This design was run with a modified .lib file in place of the original IHP SG13G2 PDK's. Gate delays, capacitances and power were changed (see the excerpt below), so these are not the results of the original IHP SG13G2. The PDK's .lef, .gds and wire RC files are unchanged.

<file path="src/rtl/uart_rx_byte_pkg.sv">
// rtl/uart_rx_byte_pkg.sv - shared UART state encodings and bit-timing defaults
package uart_rx_byte_pkg;

    typedef enum logic [2:0] {
        IDLE,
        START,
        DATA,
        PARITY,
        STOP
    } rxState_e;

    localparam int CLKS_PER_BIT_57600 = 1736;

    function automatic int halfBit(input int clksPerBit);
        return clksPerBit / 2;
    endfunction

endpackage

</file>
<file path="src/rtl/uart_rx_byte_if.sv">
// rtl/uart_rx_byte_if.sv - received-byte valid/ready handshake
interface uart_rx_byte_if;

    logic [7:0] rx_data;
    logic       rx_valid;
    logic       rx_ready;

    modport master (output rx_data, output rx_valid, input rx_ready);
    modport slave  (input rx_data, input rx_valid, output rx_ready);

endinterface

</file>
<file path="src/rtl/uart_rx_sync.sv">
// rtl/uart_rx_sync.sv - rx line synchroniser, fall-edge detect and 3-sample majority
module uart_rx_sync #(
    parameter int SYNC_STAGES = 2
) (
    input  logic CLK,
    input  logic reset,
    input  logic rxPin,
    output logic syncBit,
    output logic fallEdge,
    output logic majority
);

    logic [SYNC_STAGES-1:0] chain;
    logic [2:0]             hist;

    // Everything resets to the idle level so reset release never looks like a start edge.
    always_ff @(posedge CLK or posedge reset) begin
        if (reset) begin
            chain <= '1;
            hist  <= 3'b111;
        end else begin
            chain <= {chain[SYNC_STAGES-2:0], rxPin};
            hist  <= {hist[1:0], chain[SYNC_STAGES-1]};
        end
    end

    assign syncBit  = chain[SYNC_STAGES-1];
    assign fallEdge = hist[0] & ~syncBit;
    assign majority = (hist[0] & hist[1]) | (hist[0] & hist[2]) | (hist[1] & hist[2]);

endmodule

</file>
<file path="src/rtl/uart_rx_byte.sv">
// rtl/uart_rx_byte.sv - 8N1 UART receiver with byte handshake; RX_PARITY_EN adds even parity
module uart_rx_byte
    import uart_rx_byte_pkg::*;
#(
    parameter int CLKS_PER_BIT = CLKS_PER_BIT_57600,
    parameter int SYNC_STAGES  = 2
) (
    input  logic          CLK,
    input  logic          reset,
    input  logic          rx_pin,
    uart_rx_byte_if.master rx,
    output logic          frame_err,
    output logic          overrun,
    input  logic          err_clr,
    output logic          busy
);

    localparam int            HALF      = halfBit(CLKS_PER_BIT);
    localparam int            CW        = $clog2(CLKS_PER_BIT);
    localparam logic [CW-1:0] SAMPLE_AT = CW'(HALF + 1);
    localparam logic [CW-1:0] LAST      = CW'(CLKS_PER_BIT - 1);

    rxState_e      state;
    logic [CW-1:0] cnt;
    logic [2:0]    bitIdx;
    logic [7:0]    shreg;
    logic          armed;
    logic          syncBit, fallEdge, majority;
    logic          sampleNow, stopOk, deliver, canLoad;
`ifdef RX_PARITY_EN
    logic          parErr;
`endif

    uart_rx_sync #(.SYNC_STAGES(SYNC_STAGES)) u_sync (
        .CLK      (CLK),
        .reset    (reset),
        .rxPin    (rx_pin),
        .syncBit  (syncBit),
        .fallEdge (fallEdge),
        .majority (majority)
    );

    always_comb begin
        sampleNow = (cnt == SAMPLE_AT);
`ifdef RX_PARITY_EN
        stopOk    = majority & ~parErr;
`else
        stopOk    = majority;
`endif
        deliver   = (state == STOP) && sampleNow && stopOk;
        canLoad   = ~rx.rx_valid | rx.rx_ready;
    end

    always_ff @(posedge CLK or posedge reset) begin
        if (reset) begin
            state       <= IDLE;
            cnt         <= '0;
            bitIdx      <= '0;
            shreg       <= '0;
            armed       <= 1'b0;
            rx.rx_data  <= '0;
            rx.rx_valid <= 1'b0;
            frame_err   <= 1'b0;
            overrun     <= 1'b0;
            busy        <= 1'b0;
`ifdef RX_PARITY_EN
            parErr      <= 1'b0;
`endif
        end else begin
            frame_err <= 1'b0;
            cnt       <= (cnt == LAST) ? '0 : cnt + 1'b1;
            if (rx.rx_valid && rx.rx_ready) rx.rx_valid <= 1'b0;
            if (err_clr) overrun <= 1'b0;
            // A set later in the block overrides err_clr in the same cycle.
            if (deliver) begin
                if (canLoad) begin
                    rx.rx_data  <= shreg;
                    rx.rx_valid <= 1'b1;
                end else begin
                    overrun <= 1'b1;
                end
            end

            case (state)
                IDLE: begin
                    // armed requires the line seen high first, so a break cannot retrigger.
                    if (fallEdge && armed) begin
                        state <= START;
                        cnt   <= '0;
                        busy  <= 1'b1;
                        armed <= 1'b0;
                    end else if (syncBit) begin
                        armed <= 1'b1;
                    end
                end
                START: begin
                    if (sampleNow) begin
                        if (majority) begin
                            state <= IDLE;
                            busy  <= 1'b0;
                        end else begin
                            state  <= DATA;
                            bitIdx <= '0;
                        end
                    end
                end
                DATA: begin
                    if (sampleNow) begin
                        shreg  <= {majority, shreg[7:1]};
                        bitIdx <= bitIdx + 3'd1;
                        if (bitIdx == 3'd7) begin
`ifdef RX_PARITY_EN
                            state <= PARITY;
`else
                            state <= STOP;
`endif
                        end
                    end
                end
`ifdef RX_PARITY_EN
                PARITY: begin
                    if (sampleNow) begin
                        parErr <= ^shreg ^ majority;
                        state  <= STOP;
                    end
                end
`endif
                STOP: begin
                    if (sampleNow) begin
                        if (!stopOk) frame_err <= 1'b1;
                        state <= IDLE;
                        busy  <= 1'b0;
                    end
                end
                default: begin
                    state <= IDLE;
                    busy  <= 1'b0;
                end
            endcase
        end
    end

endmodule
</file>
<file path="src/flat_wrapper.sv">
// flat-port wrapper written by rule: the top's interface ports become plain ports
module uart_rx_byte_flat import uart_rx_byte_pkg::*;
#(
    parameter int CLKS_PER_BIT = CLKS_PER_BIT_57600,
    parameter int SYNC_STAGES  = 2
)
  (CLK, reset, rx_pin, frame_err, overrun, err_clr, busy, rx_rx_data, rx_rx_valid, rx_rx_ready);
  uart_rx_byte_if rx_i ();
  input  logic CLK;
  input  logic reset;
  input  logic rx_pin;
  output logic frame_err;
  output logic overrun;
  input  logic err_clr;
  output logic busy;
  output wire logic [$bits(rx_i.rx_data)-1:0] rx_rx_data;
  output wire logic [$bits(rx_i.rx_valid)-1:0] rx_rx_valid;
  input wire logic [$bits(rx_i.rx_ready)-1:0] rx_rx_ready;
  assign rx_rx_data = rx_i.rx_data;
  assign rx_rx_valid = rx_i.rx_valid;
  assign rx_i.rx_ready = rx_rx_ready;
  uart_rx_byte #(.CLKS_PER_BIT(CLKS_PER_BIT), .SYNC_STAGES(SYNC_STAGES)) u_core (.CLK(CLK), .reset(reset), .rx_pin(rx_pin), .rx(rx_i), .frame_err(frame_err), .overrun(overrun), .err_clr(err_clr), .busy(busy));
endmodule
</file>
<file path="config.mk">
export PLATFORM = ihp-sg13g2
export DESIGN_NAME = uart_rx_byte_flat
export DESIGN_NICKNAME = d
export VERILOG_FILES = /design/src/rtl/uart_rx_byte_pkg.sv /design/src/rtl/uart_rx_byte_if.sv /design/src/rtl/uart_rx_sync.sv /design/src/rtl/uart_rx_byte.sv /design/src/flat_wrapper.sv
export SDC_FILE = /design/constraint.sdc
export NUM_CORES = 1
export LEC_CHECK = 0
export BUFFER_PORTS_ARGS = -buffer_cell sg13g2_buf_2
export CAP_MARGIN = 20
export CORE_UTILIZATION = 55
export DETAILED_ROUTE_END_ITERATION = 10
export HOLD_SLACK_MARGIN = 0.06
export LIB_FILES = /design/modified/sg13g2_stdcell_typ_1p20V_25C.lib
export PLACE_DENSITY = 0.81
export SLEW_MARGIN = 40
export SYNTH_ARGS = -nofsm -noshare
export SYNTH_HDL_FRONTEND = slang
export SYNTH_SLANG_ARGS = --single-unit
</file>
<file path="constraint.sdc">
create_clock -name CLK -period 2.25 [get_ports CLK]
set_input_delay 0.1125 -clock CLK [delete_from_list [all_inputs] [get_ports CLK]]
set_output_delay 0.1125 -clock CLK [all_outputs]
set_load 0.01 [all_outputs]
</file>
<file path="ihp-sg13g2_excerpts/config.mk">
# From ihp-sg13g2/config.mk (excerpt)
# A value set with ?= is a default, which the design's own settings replace.
export DONT_USE_CELLS += \
sg13g2_lgcp_1 \
sg13g2_sighold \
sg13g2_slgcp_1 \
sg13g2_dfrbp_2
export IO_PLACER_V ?= Metal2
export IO_PLACER_H ?= Metal3
export CORE_MARGIN ?= 17.5
export PLACE_DENSITY ?= 0.65
export MIN_ROUTING_LAYER    ?= Metal2
export MAX_ROUTING_LAYER    ?= Metal5
</file>
<file path="ihp-sg13g2_excerpts/tech.lef">
# From ihp-sg13g2/lef/sg13g2_tech.lef (excerpt)
LAYER Metal1
  TYPE ROUTING ;
  DIRECTION HORIZONTAL ;
  PITCH 0.42 ;
  WIDTH 0.16 ;
END Metal1
LAYER Metal2
  TYPE ROUTING ;
  DIRECTION VERTICAL ;
  PITCH 0.48 ;
  WIDTH 0.20 ;
END Metal2
LAYER Metal3
  TYPE ROUTING ;
  DIRECTION HORIZONTAL ;
  PITCH 0.42 ;
  WIDTH 0.20 ;
END Metal3
LAYER Metal4
  TYPE ROUTING ;
  DIRECTION VERTICAL ;
  PITCH 0.48 ;
  WIDTH 0.20 ;
END Metal4
LAYER Metal5
  TYPE ROUTING ;
  DIRECTION HORIZONTAL ;
  PITCH 0.42 ;
  WIDTH 0.20 ;
END Metal5
# From ihp-sg13g2/lef/sg13g2_stdcell.lef (excerpt)
SITE CoreSite
  CLASS CORE ;
  SIZE 0.48 BY 3.78 ;
END CoreSite
</file>
<file path="ihp-sg13g2_excerpts/setRC.tcl">
# From ihp-sg13g2/setRC.tcl (excerpt)
# Resistance in kohm and capacitance in pF, per um of wire. Final timing uses extracted values instead.
set_layer_rc -layer Metal2 -resistance 2.53519E-03 -capacitance 1.69121E-04
set_layer_rc -layer Metal3 -resistance 1.54329E-03 -capacitance 1.82832E-04
set_layer_rc -layer Metal4 -resistance 6.31424E-04 -capacitance 1.66454E-04
set_layer_rc -layer Metal5 -resistance 6.84051E-04 -capacitance 8.57431E-05
set_wire_rc -signal -resistance 2.07259E-03 -capacitance 1.73072E-04
set_wire_rc -clock -resistance 2.48603E-03 -capacitance 1.44812E-04
</file>
<file path="ihp-sg13g2_excerpts/modified/cells.lib">
/* Modified .lib (not the original IHP SG13G2 values) */
/* Excerpt of the modified library that the flow read. It holds, for a selection of cell families,
   the type with the most instances after synthesis. Some cells of the worst setup path after
   synthesis are included. Some of that path's arcs have their delay table, with only the index
   points near the path's slews and loads. Of an arc's conditions, only those that set its delay on
   the path are kept. Further tables are examples, with their first few index points only.
   Everything else is left out. */
/* /design/modified/sg13g2_stdcell_typ_1p20V_25C.lib (modified) */
library (sg13g2_stdcell_typ_1p20V_25C) {
  delay_model : table_lookup;
  capacitive_load_unit (1,pf);
  leakage_power_unit : "1pW";
  time_unit : "1ns";
  voltage_unit : "1V";
  nom_voltage : 1.2;
  power_lut_template (POWER_7x7ds1) {
    variable_1 : input_transition_time;
    variable_2 : total_output_net_capacitance;
  }
  lu_table_template (TIMING_DELAY_7x7ds1) {
    variable_1 : input_net_transition;
    variable_2 : total_output_net_capacitance;
  }
  power_lut_template (passive_POWER_7x1ds1) {
    variable_1 : input_transition_time;
  }
  cell (sg13g2_a21oi_1) {
    area : 9.072;
    cell_leakage_power : 248.415;
    pin (Y) {
      direction : "output";
      function : "!((A1*A2)+B1)";
      timing () {
        related_pin : "A1";
        timing_sense : negative_unate;
        timing_type : combinational;
        cell_rise (TIMING_DELAY_7x7ds1) {
          index_1 ("0.0186, 0.0966, 0.174");
          index_2 ("0.001, 0.0234, 0.039");
          values ( \
            "0.0895985, 0.341323, 0.513286", \
            "0.138757, 0.403319, 0.576092", \
            "0.165667, 0.455443, 0.630415" \
          );
        }
      }
    }
    pin (A1) {
      direction : "input";
      capacitance : 0.00346601;
    }
    pin (A2) {
      direction : "input";
      capacitance : 0.00350691;
    }
    pin (B1) {
      direction : "input";
      capacitance : 0.00331003;
    }
  }
  cell (sg13g2_and2_1) {
    area : 9.072;
    cell_leakage_power : 352.282;
    pin (X) {
      direction : "output";
      function : "(A*B)";
      timing () {
        related_pin : "B";
        timing_sense : positive_unate;
        timing_type : combinational;
        cell_rise (TIMING_DELAY_7x7ds1) {
          index_1 ("0.174, 0.3294");
          index_2 ("0.001, 0.0234");
          values ( \
            "0.213776, 0.337021", \
            "0.266679, 0.394315" \
          );
        }
      }
    }
    pin (A) {
      direction : "input";
      capacitance : 0.0022883;
    }
    pin (B) {
      direction : "input";
      capacitance : 0.00228251;
    }
  }
  cell (sg13g2_buf_2) {
    area : 9.072;
    cell_leakage_power : 295.918;
    pin (X) {
      direction : "output";
      function : "A";
    }
    pin (A) {
      direction : "input";
      capacitance : 0.00285499;
    }
  }
  cell (sg13g2_buf_4) {
    area : 14.5152;
    pin (X) {
      direction : "output";
      function : "A";
      timing () {
        related_pin : "A";
        timing_sense : positive_unate;
        timing_type : combinational;
        cell_fall (TIMING_DELAY_7x7ds1) {
          index_1 ("0.0966, 0.174");
          index_2 ("0.001, 0.0936");
          values ( \
            "0.184713, 0.305352", \
            "0.230371, 0.354869" \
          );
        }
      }
    }
    pin (A) {
      direction : "input";
      capacitance : 0.00403534;
    }
  }
  cell (sg13g2_dfrbpq_1) {
    area : 48.9888;
    cell_leakage_power : 1184.4;
    pin (Q) {
      direction : "output";
      function : "IQ";
      timing () {
        related_pin : "CLK";
        timing_sense : non_unate;
        timing_type : rising_edge;
        cell_fall (TIMING_DELAY_7x7ds1) {
          index_1 ("0.0186, 0.0966");
          index_2 ("0.001, 0.0234");
          values ( \
            "0.217542, 0.294856", \
            "0.270571, 0.348063" \
          );
        }
      }
    }
    pin (CLK) {
      direction : "input";
      capacitance : 0.00304665;
      internal_power () {
        rise_power (passive_POWER_7x1ds1) {
          index_1 ("0.0186, 0.0966, 0.174");
          values ( \
            "0.0110468, 0.0106605, 0.0106869" \
          );
        }
      }
    }
    pin (D) {
      direction : "input";
      capacitance : 0.00156158;
    }
    pin (RESET_B) {
      direction : "input";
      capacitance : 0.00559533;
    }
    ff (IQ,IQN) {
      clear : "RESET_B'";
      clocked_on : "CLK";
      next_state : "D";
    }
  }
  cell (sg13g2_inv_1) {
    area : 5.4432;
    cell_leakage_power : 112.776;
    pin (Y) {
      direction : "output";
      function : "!(A)";
      timing () {
        related_pin : "A";
        timing_sense : negative_unate;
        timing_type : combinational;
        cell_rise (TIMING_DELAY_7x7ds1) {
          index_1 ("0.0186, 0.0966, 0.174");
          index_2 ("0.001, 0.0234");
          values ( \
            "0.0345487, 0.142627", \
            "0.0669201, 0.213997", \
            "0.0830916, 0.27053" \
          );
        }
      }
    }
    pin (A) {
      direction : "input";
      capacitance : 0.0029248;
    }
  }
  cell (sg13g2_mux2_1) {
    area : 18.144;
    cell_leakage_power : 603.531;
    pin (X) {
      direction : "output";
      function : "(!S*A0)+(S*A1)";
      timing () {
        related_pin : "S";
        timing_sense : negative_unate;
        timing_type : combinational;
        when : "(A0 * !A1)";
        cell_rise (TIMING_DELAY_7x7ds1) {
          index_1 ("0.0186, 0.0966");
          index_2 ("0.001, 0.0234, 0.039");
          values ( \
            "0.151386, 0.242093, 0.299318", \
            "0.195011, 0.285854, 0.343097" \
          );
        }
      }
      internal_power () {
        related_pin : "S";
        rise_power (POWER_7x7ds1) {
          index_1 ("0.0186, 0.0966, 0.174");
          index_2 ("0.001, 0.0234");
          values ( \
            "0.00771525, 0.00803876", \
            "0.00763762, 0.00794472", \
            "0.0076111, 0.00785802" \
          );
        }
      }
    }
    pin (A0) {
      direction : "input";
      capacitance : 0.00266933;
    }
    pin (A1) {
      direction : "input";
      capacitance : 0.00276923;
    }
    pin (S) {
      direction : "input";
      capacitance : 0.0048483;
    }
  }
  cell (sg13g2_nand2_1) {
    area : 7.2576;
    cell_leakage_power : 203.114;
    pin (Y) {
      direction : "output";
      function : "!(A*B)";
    }
    pin (A) {
      direction : "input";
      capacitance : 0.00242418;
    }
    pin (B) {
      direction : "input";
      capacitance : 0.00250162;
    }
  }
  cell (sg13g2_nand4_1) {
    area : 10.8864;
    pin (Y) {
      direction : "output";
      function : "!(A*B*C*D)";
      timing () {
        related_pin : "A";
        timing_sense : negative_unate;
        timing_type : combinational;
        cell_fall (TIMING_DELAY_7x7ds1) {
          index_1 ("0.0186, 0.0966, 0.174");
          index_2 ("0.001, 0.0234");
          values ( \
            "0.0799991, 0.330694", \
            "0.116597, 0.377301", \
            "0.142384, 0.423843" \
          );
        }
      }
    }
    pin (A) {
      direction : "input";
      capacitance : 0.00241167;
    }
    pin (B) {
      direction : "input";
      capacitance : 0.00252869;
    }
    pin (C) {
      direction : "input";
      capacitance : 0.00254442;
    }
    pin (D) {
      direction : "input";
      capacitance : 0.00251945;
    }
  }
  cell (sg13g2_nor2_1) {
    area : 7.2576;
    cell_leakage_power : 155.896;
    pin (Y) {
      direction : "output";
      function : "!(A+B)";
      internal_power () {
        related_pin : "B";
        rise_power (POWER_7x7ds1) {
          index_1 ("0.0186, 0.0966, 0.174");
          index_2 ("0.001, 0.0234, 0.039");
          values ( \
            "0.00188939, 0.00224278, 0.0022449", \
            "0.00181883, 0.00202853, 0.00205858", \
            "0.00194916, 0.00200982, 0.00202593" \
          );
        }
      }
    }
    pin (A) {
      direction : "input";
      capacitance : 0.00349678;
    }
    pin (B) {
      direction : "input";
      capacitance : 0.00335692;
    }
  }
  cell (sg13g2_nor4_2) {
    area : 21.7728;
    pin (Y) {
      direction : "output";
      function : "!(A+B+C+D)";
      timing () {
        related_pin : "D";
        timing_sense : negative_unate;
        timing_type : combinational;
        cell_rise (TIMING_DELAY_7x7ds1) {
          index_1 ("0.0186, 0.0966, 0.174");
          index_2 ("0.001, 0.0468, 0.078");
          values ( \
            "0.0971348, 0.530266, 0.818415", \
            "0.134998, 0.570228, 0.859491", \
            "0.16288, 0.612824, 0.901806" \
          );
        }
      }
    }
    pin (A) {
      direction : "input";
      capacitance : 0.00662271;
    }
    pin (B) {
      direction : "input";
      capacitance : 0.00657473;
    }
    pin (C) {
      direction : "input";
      capacitance : 0.00652287;
    }
    pin (D) {
      direction : "input";
      capacitance : 0.00636407;
    }
  }
  cell (sg13g2_o21ai_1) {
    area : 9.072;
    cell_leakage_power : 283.674;
    pin (Y) {
      direction : "output";
      function : "!((A1+A2)*B1)";
      timing () {
        related_pin : "A1";
        timing_sense : negative_unate;
        timing_type : combinational;
        cell_rise (TIMING_DELAY_7x7ds1) {
          index_1 ("0.0186, 0.0966, 0.174");
          index_2 ("0.001, 0.0234, 0.039");
          values ( \
            "0.0862255, 0.288479, 0.426969", \
            "0.122999, 0.330281, 0.469137", \
            "0.14691, 0.366057, 0.505421" \
          );
        }
      }
    }
    pin (A1) {
      direction : "input";
      capacitance : 0.00256238;
    }
    pin (A2) {
      direction : "input";
      capacitance : 0.00253886;
    }
    pin (B1) {
      direction : "input";
      capacitance : 0.00243932;
    }
  }
  cell (sg13g2_or2_1) {
    area : 9.072;
    cell_leakage_power : 141.321;
    pin (X) {
      direction : "output";
      function : "(A+B)";
      timing () {
        related_pin : "A";
        timing_sense : positive_unate;
        timing_type : combinational;
        cell_fall (TIMING_DELAY_7x7ds1) {
          index_1 ("0.0186, 0.0966");
          index_2 ("0.001, 0.0234");
          values ( \
            "0.16042, 0.27226", \
            "0.211212, 0.324475" \
          );
        }
      }
    }
    pin (A) {
      direction : "input";
      capacitance : 0.00219719;
    }
    pin (B) {
      direction : "input";
      capacitance : 0.00204444;
    }
  }
  cell (sg13g2_xnor2_1) {
    area : 14.5152;
    cell_leakage_power : 319.418;
    pin (Y) {
      direction : "output";
      function : "!(A^B)";
      timing () {
        related_pin : "A";
        timing_sense : non_unate;
        timing_type : combinational;
        cell_rise (TIMING_DELAY_7x7ds1) {
          index_1 ("0.0186, 0.0966, 0.174");
          index_2 ("0.001, 0.0234");
          values ( \
            "0.0886656, 0.303856", \
            "0.133559, 0.35629", \
            "0.161447, 0.401578" \
          );
        }
      }
    }
    pin (A) {
      direction : "input";
      capacitance : 0.00556557;
    }
    pin (B) {
      direction : "input";
      capacitance : 0.00503743;
    }
  }
}
</file>
(results with the modified .lib)
### Use of the excerpt's cells after synthesis

Instances and area
* dfrbpq_1: number 43, total area 2106.5 µm²
* nor2_1: number 21, total area 152.4 µm²
* nand2_1: number 16, total area 116.1 µm²
* mux2_1: number 15, total area 272.2 µm²
* a21oi_1: number 7, total area 63.5 µm²
* o21ai_1: number 7, total area 63.5 µm²
* xnor2_1: number 6, total area 87.1 µm²
* inv_1: number 6, total area 32.7 µm²
* and2_1: number 3, total area 27.2 µm²
* buf_2: number 3, total area 27.2 µm²
* or2_1: number 3, total area 27.2 µm²
* nor4_2: number 1, total area 21.8 µm²
* buf_4: number 1, total area 14.5 µm²
* nand4_1: number 1, total area 10.9 µm²
* types not in the excerpt (15): number 41, total area 435.4 µm²
* all cells: number 174, total area 3458.2 µm²

### Cell delays on the worst setup path before layout

Ideal clock, no wire load.

* path type: reg2reg
* launch clock arrival: 0.0000 ns

Arc by arc
* dfrbpq_1: arc CLK to Q, edges rise to fall, input transition 0.0000 ns, load capacitance 0.0149 pF, cell delay 0.2529 ns
* or2_1: arc A to X, edges fall to fall, input transition 0.0766 ns, load capacitance 0.0094 pF, cell delay 0.2407 ns
* nor4_2: arc D to Y, edges fall to rise, input transition 0.0816 ns, load capacitance 0.0102 pF, cell delay 0.2148 ns
* and2_1: arc B to X, edges rise to rise, input transition 0.2358 ns, load capacitance 0.0083 pF, cell delay 0.2753 ns
* nand4_1: arc A to Y, edges rise to fall, input transition 0.0895 ns, load capacitance 0.0039 pF, cell delay 0.1465 ns
* buf_4: arc A to X, edges fall to fall, input transition 0.1262 ns, load capacitance 0.0384 pF, cell delay 0.2515 ns
* mux2_1: arc S to X, edges fall to rise, input transition 0.0865 ns, load capacitance 0.0016 pF, cell delay 0.1916 ns

* arrival: 1.5733 ns
* data required time: 2.0784 ns
* path slack: 0.5051 ns

(results with the modified .lib)
==> flow_metrics.py <==
metrics = {
    "power_and_ir_drop": {
        "peakVddDrop_mv": 4.52,
        "p_total_w": 0.00164,
        "power_density_nw_per_um2": 423,
        "p_leak_nw": 242,
    },
    "cts": {
        "cts_buffers": 9,
        "cts_htree_levels": 3,
        "cts_tree": "built",
        "cts.path.max_buffers": 2,
        "cts.sinks": 43,
        "clk_latency_ns": 0.48,
        "clk_pin_slew_ns": 0.09,
        "clockRootBuffer": "buf_4",
    },
    "timing": {
        "drv_slew": 0,
        "setup-tns-final_ns": 0,
        "fmax_ghz": 0.503,
        "drv_fanout": 0,
        "rsz0062_at_grt": "no",
        "slew_headroom": 0.825,
        "min_period_ns": 1.99,
        "skew_ns": 0.00874,
        "finalSetupViolations": 0,
        "setup_ws_ns": 0.262,
        "hold_viol_final": 0,
        "tightestPinTransition_ns": 0.438,
        "fin_crit_sh": 0.883,
    },
    "routing": {
        "antenna_left": 0,
        "wire_per_inst_um": 22.5,
        "drtIter0Drc": 51,
        "wl_um": 4810,
        "wl_metal4_um": 38,
        "drtPass1Iterations": 4,
        "highest_layer": "Metal4",
        "wl_metal2_um": 2690,
        "wl_metal3_um": 2080,
        "vias": 1320,
        "viasPerCell": 6.17,
        "drc": 0,
    },
    "synthesis": {
        "syn_area_um2": 3460,
        "yosysUniqueCellTypes": 29,
        "ys_seq_area_frac": 0.609,
        "syn-instance-count": 174,
        "ys_warn_count": 1,
        "synthTopCellsByArea": "dfrbpq_1, mux2_1, nor2_1, nand2_1, nand3_1",
        "yosysTopAreaCellShare": 0.609,
        "syn_nets": 179,
        "ys_seq_elements": 43,
        "yosysTopAreaCell": "dfrbpq_1",
        "syn_avg_cell_area_um2": 19.9,
    },
    "floorplan": {
        "die_w_um": 114,
        "io_pins": 17,
        "taps": 0,
        "die_area_um2": 13100,
        "core_area_um2": 5950,
        "initial_utilization": 0.581,
        "rows": 20,
        "dieHeight_um": 114,
    },
    "global_routing": {
        "grt.overflow.total": 0,
        "antenna_found_initial": 0,
        "grt_pass1_vias": 1346,
        "grt_usage": 0.0562,
        "grt_max_degree": 9,
        "grt_pass1_wl_um": 8010,
    },
    "cells_and_area": {
        "final_nets": 216,
        "drive_above_1_share": 0.145,
        "syn_to_final_growth_pct": 12.0,
        "final_common_cell": "dfrbpq_1",
        "n_antenna_cell": 0,
        "mostFrequentLayoutCells": "dfrbpq_1, nor2_1, buf_2",
        "fin_area_um2": 3870,
    },
    "outcome": {
        "status": "completed",
    },
    "placement": {
        "port_buffers": 16,
        "pre_cts_slack_ns": 0.169,
        "place_congestion": 0.445,
        "dpl_cell_area_um2": 3660,
        "dpl.hpwl_um": 3710,
    },
    "critical_path": {
        "crit_required_ns": 2.53,
        "cp_data_arrival_time_ns": 2.27,
        "crit_type": "flip-flop to flip-flop",
        "worstSetupStartpointType": "flip-flop",
        "end_kind": "flip-flop",
        "path_max_fanout": 5,
    },
    "job": {
        "cap_violations": 0,
    },
    "min_path": {
        "hold_path.class": "input pin to async pin",
    },
}
metal layers:
| metal | up-vias | GRT usage |
|---|---|---|
| Metal5 | - | 0 |
| Metal4 | 0 | 0 |
| Metal3 | 10 | 0.0867 |
| Metal2 | 613 | 0.145 |
| Metal1 | 697 | - |
cell type report:
type                    count  area [µm²]
multi-input cells         119        1260
repair buffers             31         307
clock inverters             5        27.2
inverters                   7        39.9
flip-flops and latches     43        2110
clock buffers               9         131
fillers                   272        2080
cell families (layout without fill, tap and decap cells):
family          Yosys count  in the layout  share of synthesized area
flops                    43             43                      0.609
mux                      15             15                     0.0787
compound gates           17             17                     0.0472
buf+inv                  12             52                     0.0257
simple gates             77             77                      0.197
xor+xnor                 10             10                     0.0420
flip-flops by register name, indices dropped and copies added (netlist names):
| name | flops |
|---|---|
| u_core.cnt | 11 |
| u_core.armed | 1 |
| u_core.state | 3 |
| u_core.bitIdx | 3 |
| u_core.overrun | 1 |
| u_core.rx.rx_data | 8 |
| u_core.frame_err | 1 |
| u_core.u_sync.chain | 2 |
| u_core.busy | 1 |
| u_core.shreg | 8 |
| u_core.rx.rx_valid | 1 |
| u_core.u_sync.hist | 3 |
where the power goes:
group,switching [W],total (W),internal [W]
registers,0.0000562,0.00119,0.00113
logic,0.0000873,0.000153,0.0000652
clock network,0.000173,0.000301,0.000128
total,0.000317,0.00164,0.00132
synthesized netlist by cell type, drive strengths merged:
cell type / count
nand3b: 3
or4: 1
o21ai: 7
mux2: 15
xnor2: 6
a21oi: 7
nand3: 11
nor2: 21
buf: 5
a22oi: 1
a21o: 2
and4: 1
nor2b: 2
nor3: 3
and3: 2
dfrbpq: 43
nor4: 4
inv: 7
or2: 3
nand4: 1
and2: 3
nand2: 17
nand2b: 5
xor2: 4
final timing paths:
check / endpoint / slack [ns] / startpoint / cells after the start
max reg2reg: u_core.overrun$_DFF_PP0_ / 0.26 / u_core.cnt[7]$_DFF_PP0_ / 6
min: u_core.cnt[7]$_DFF_PP0_ / 0.27 / reset / 2
min reg2reg: u_core.u_sync.chain[1]$_DFF_PP1_ / 0.30 / u_core.u_sync.chain[0]$_DFF_PP1_ / 0
min in group CLK: u_core.u_sync.chain[1]$_DFF_PP1_ / 0.30 / u_core.u_sync.chain[0]$_DFF_PP1_ / 0
max in group asynchronous: u_core.u_sync.hist[2]$_DFF_PP1_ / 1.20 / reset / 4
max: u_core.overrun$_DFF_PP0_ / 0.26 / u_core.cnt[7]$_DFF_PP0_ / 6
critical path, cell delays in order, from the launching register on:
cell and delay (ns):
dfrbpq_1 0.30, inv_1 0.11, and4_1 0.39, nand3_1 0.31
buf_1 0.32, nand3b_1 0.22, o21ai_1 0.15
stage by stage:
stage | util | std cells | hold WS, ns
2_1_floorplan | - | 174 | 0.192
3_3_place_gp | 0.615 | 197 | 0.267
3_5_place_dp | 0.615 | 197 | 0.263
4_1_cts | 0.650 | 214 | 0.281
5_1_grt | 0.651 | 214 | 0.285
6_report | 0.651 | 214 | 0.274
timing repair:
| item | in CTS | in global routing |
|---|---|---|
| endpoints found under the setup margin | 0 | 8 |
| setup buffers | 0 | 0 |
| hold endpoints to repair | 3 | 0 |
| gates resized for setup | 0 | 2 |
| hold buffers | 3 | 0 |
Note: power is estimated with default switching activity, not from simulation.
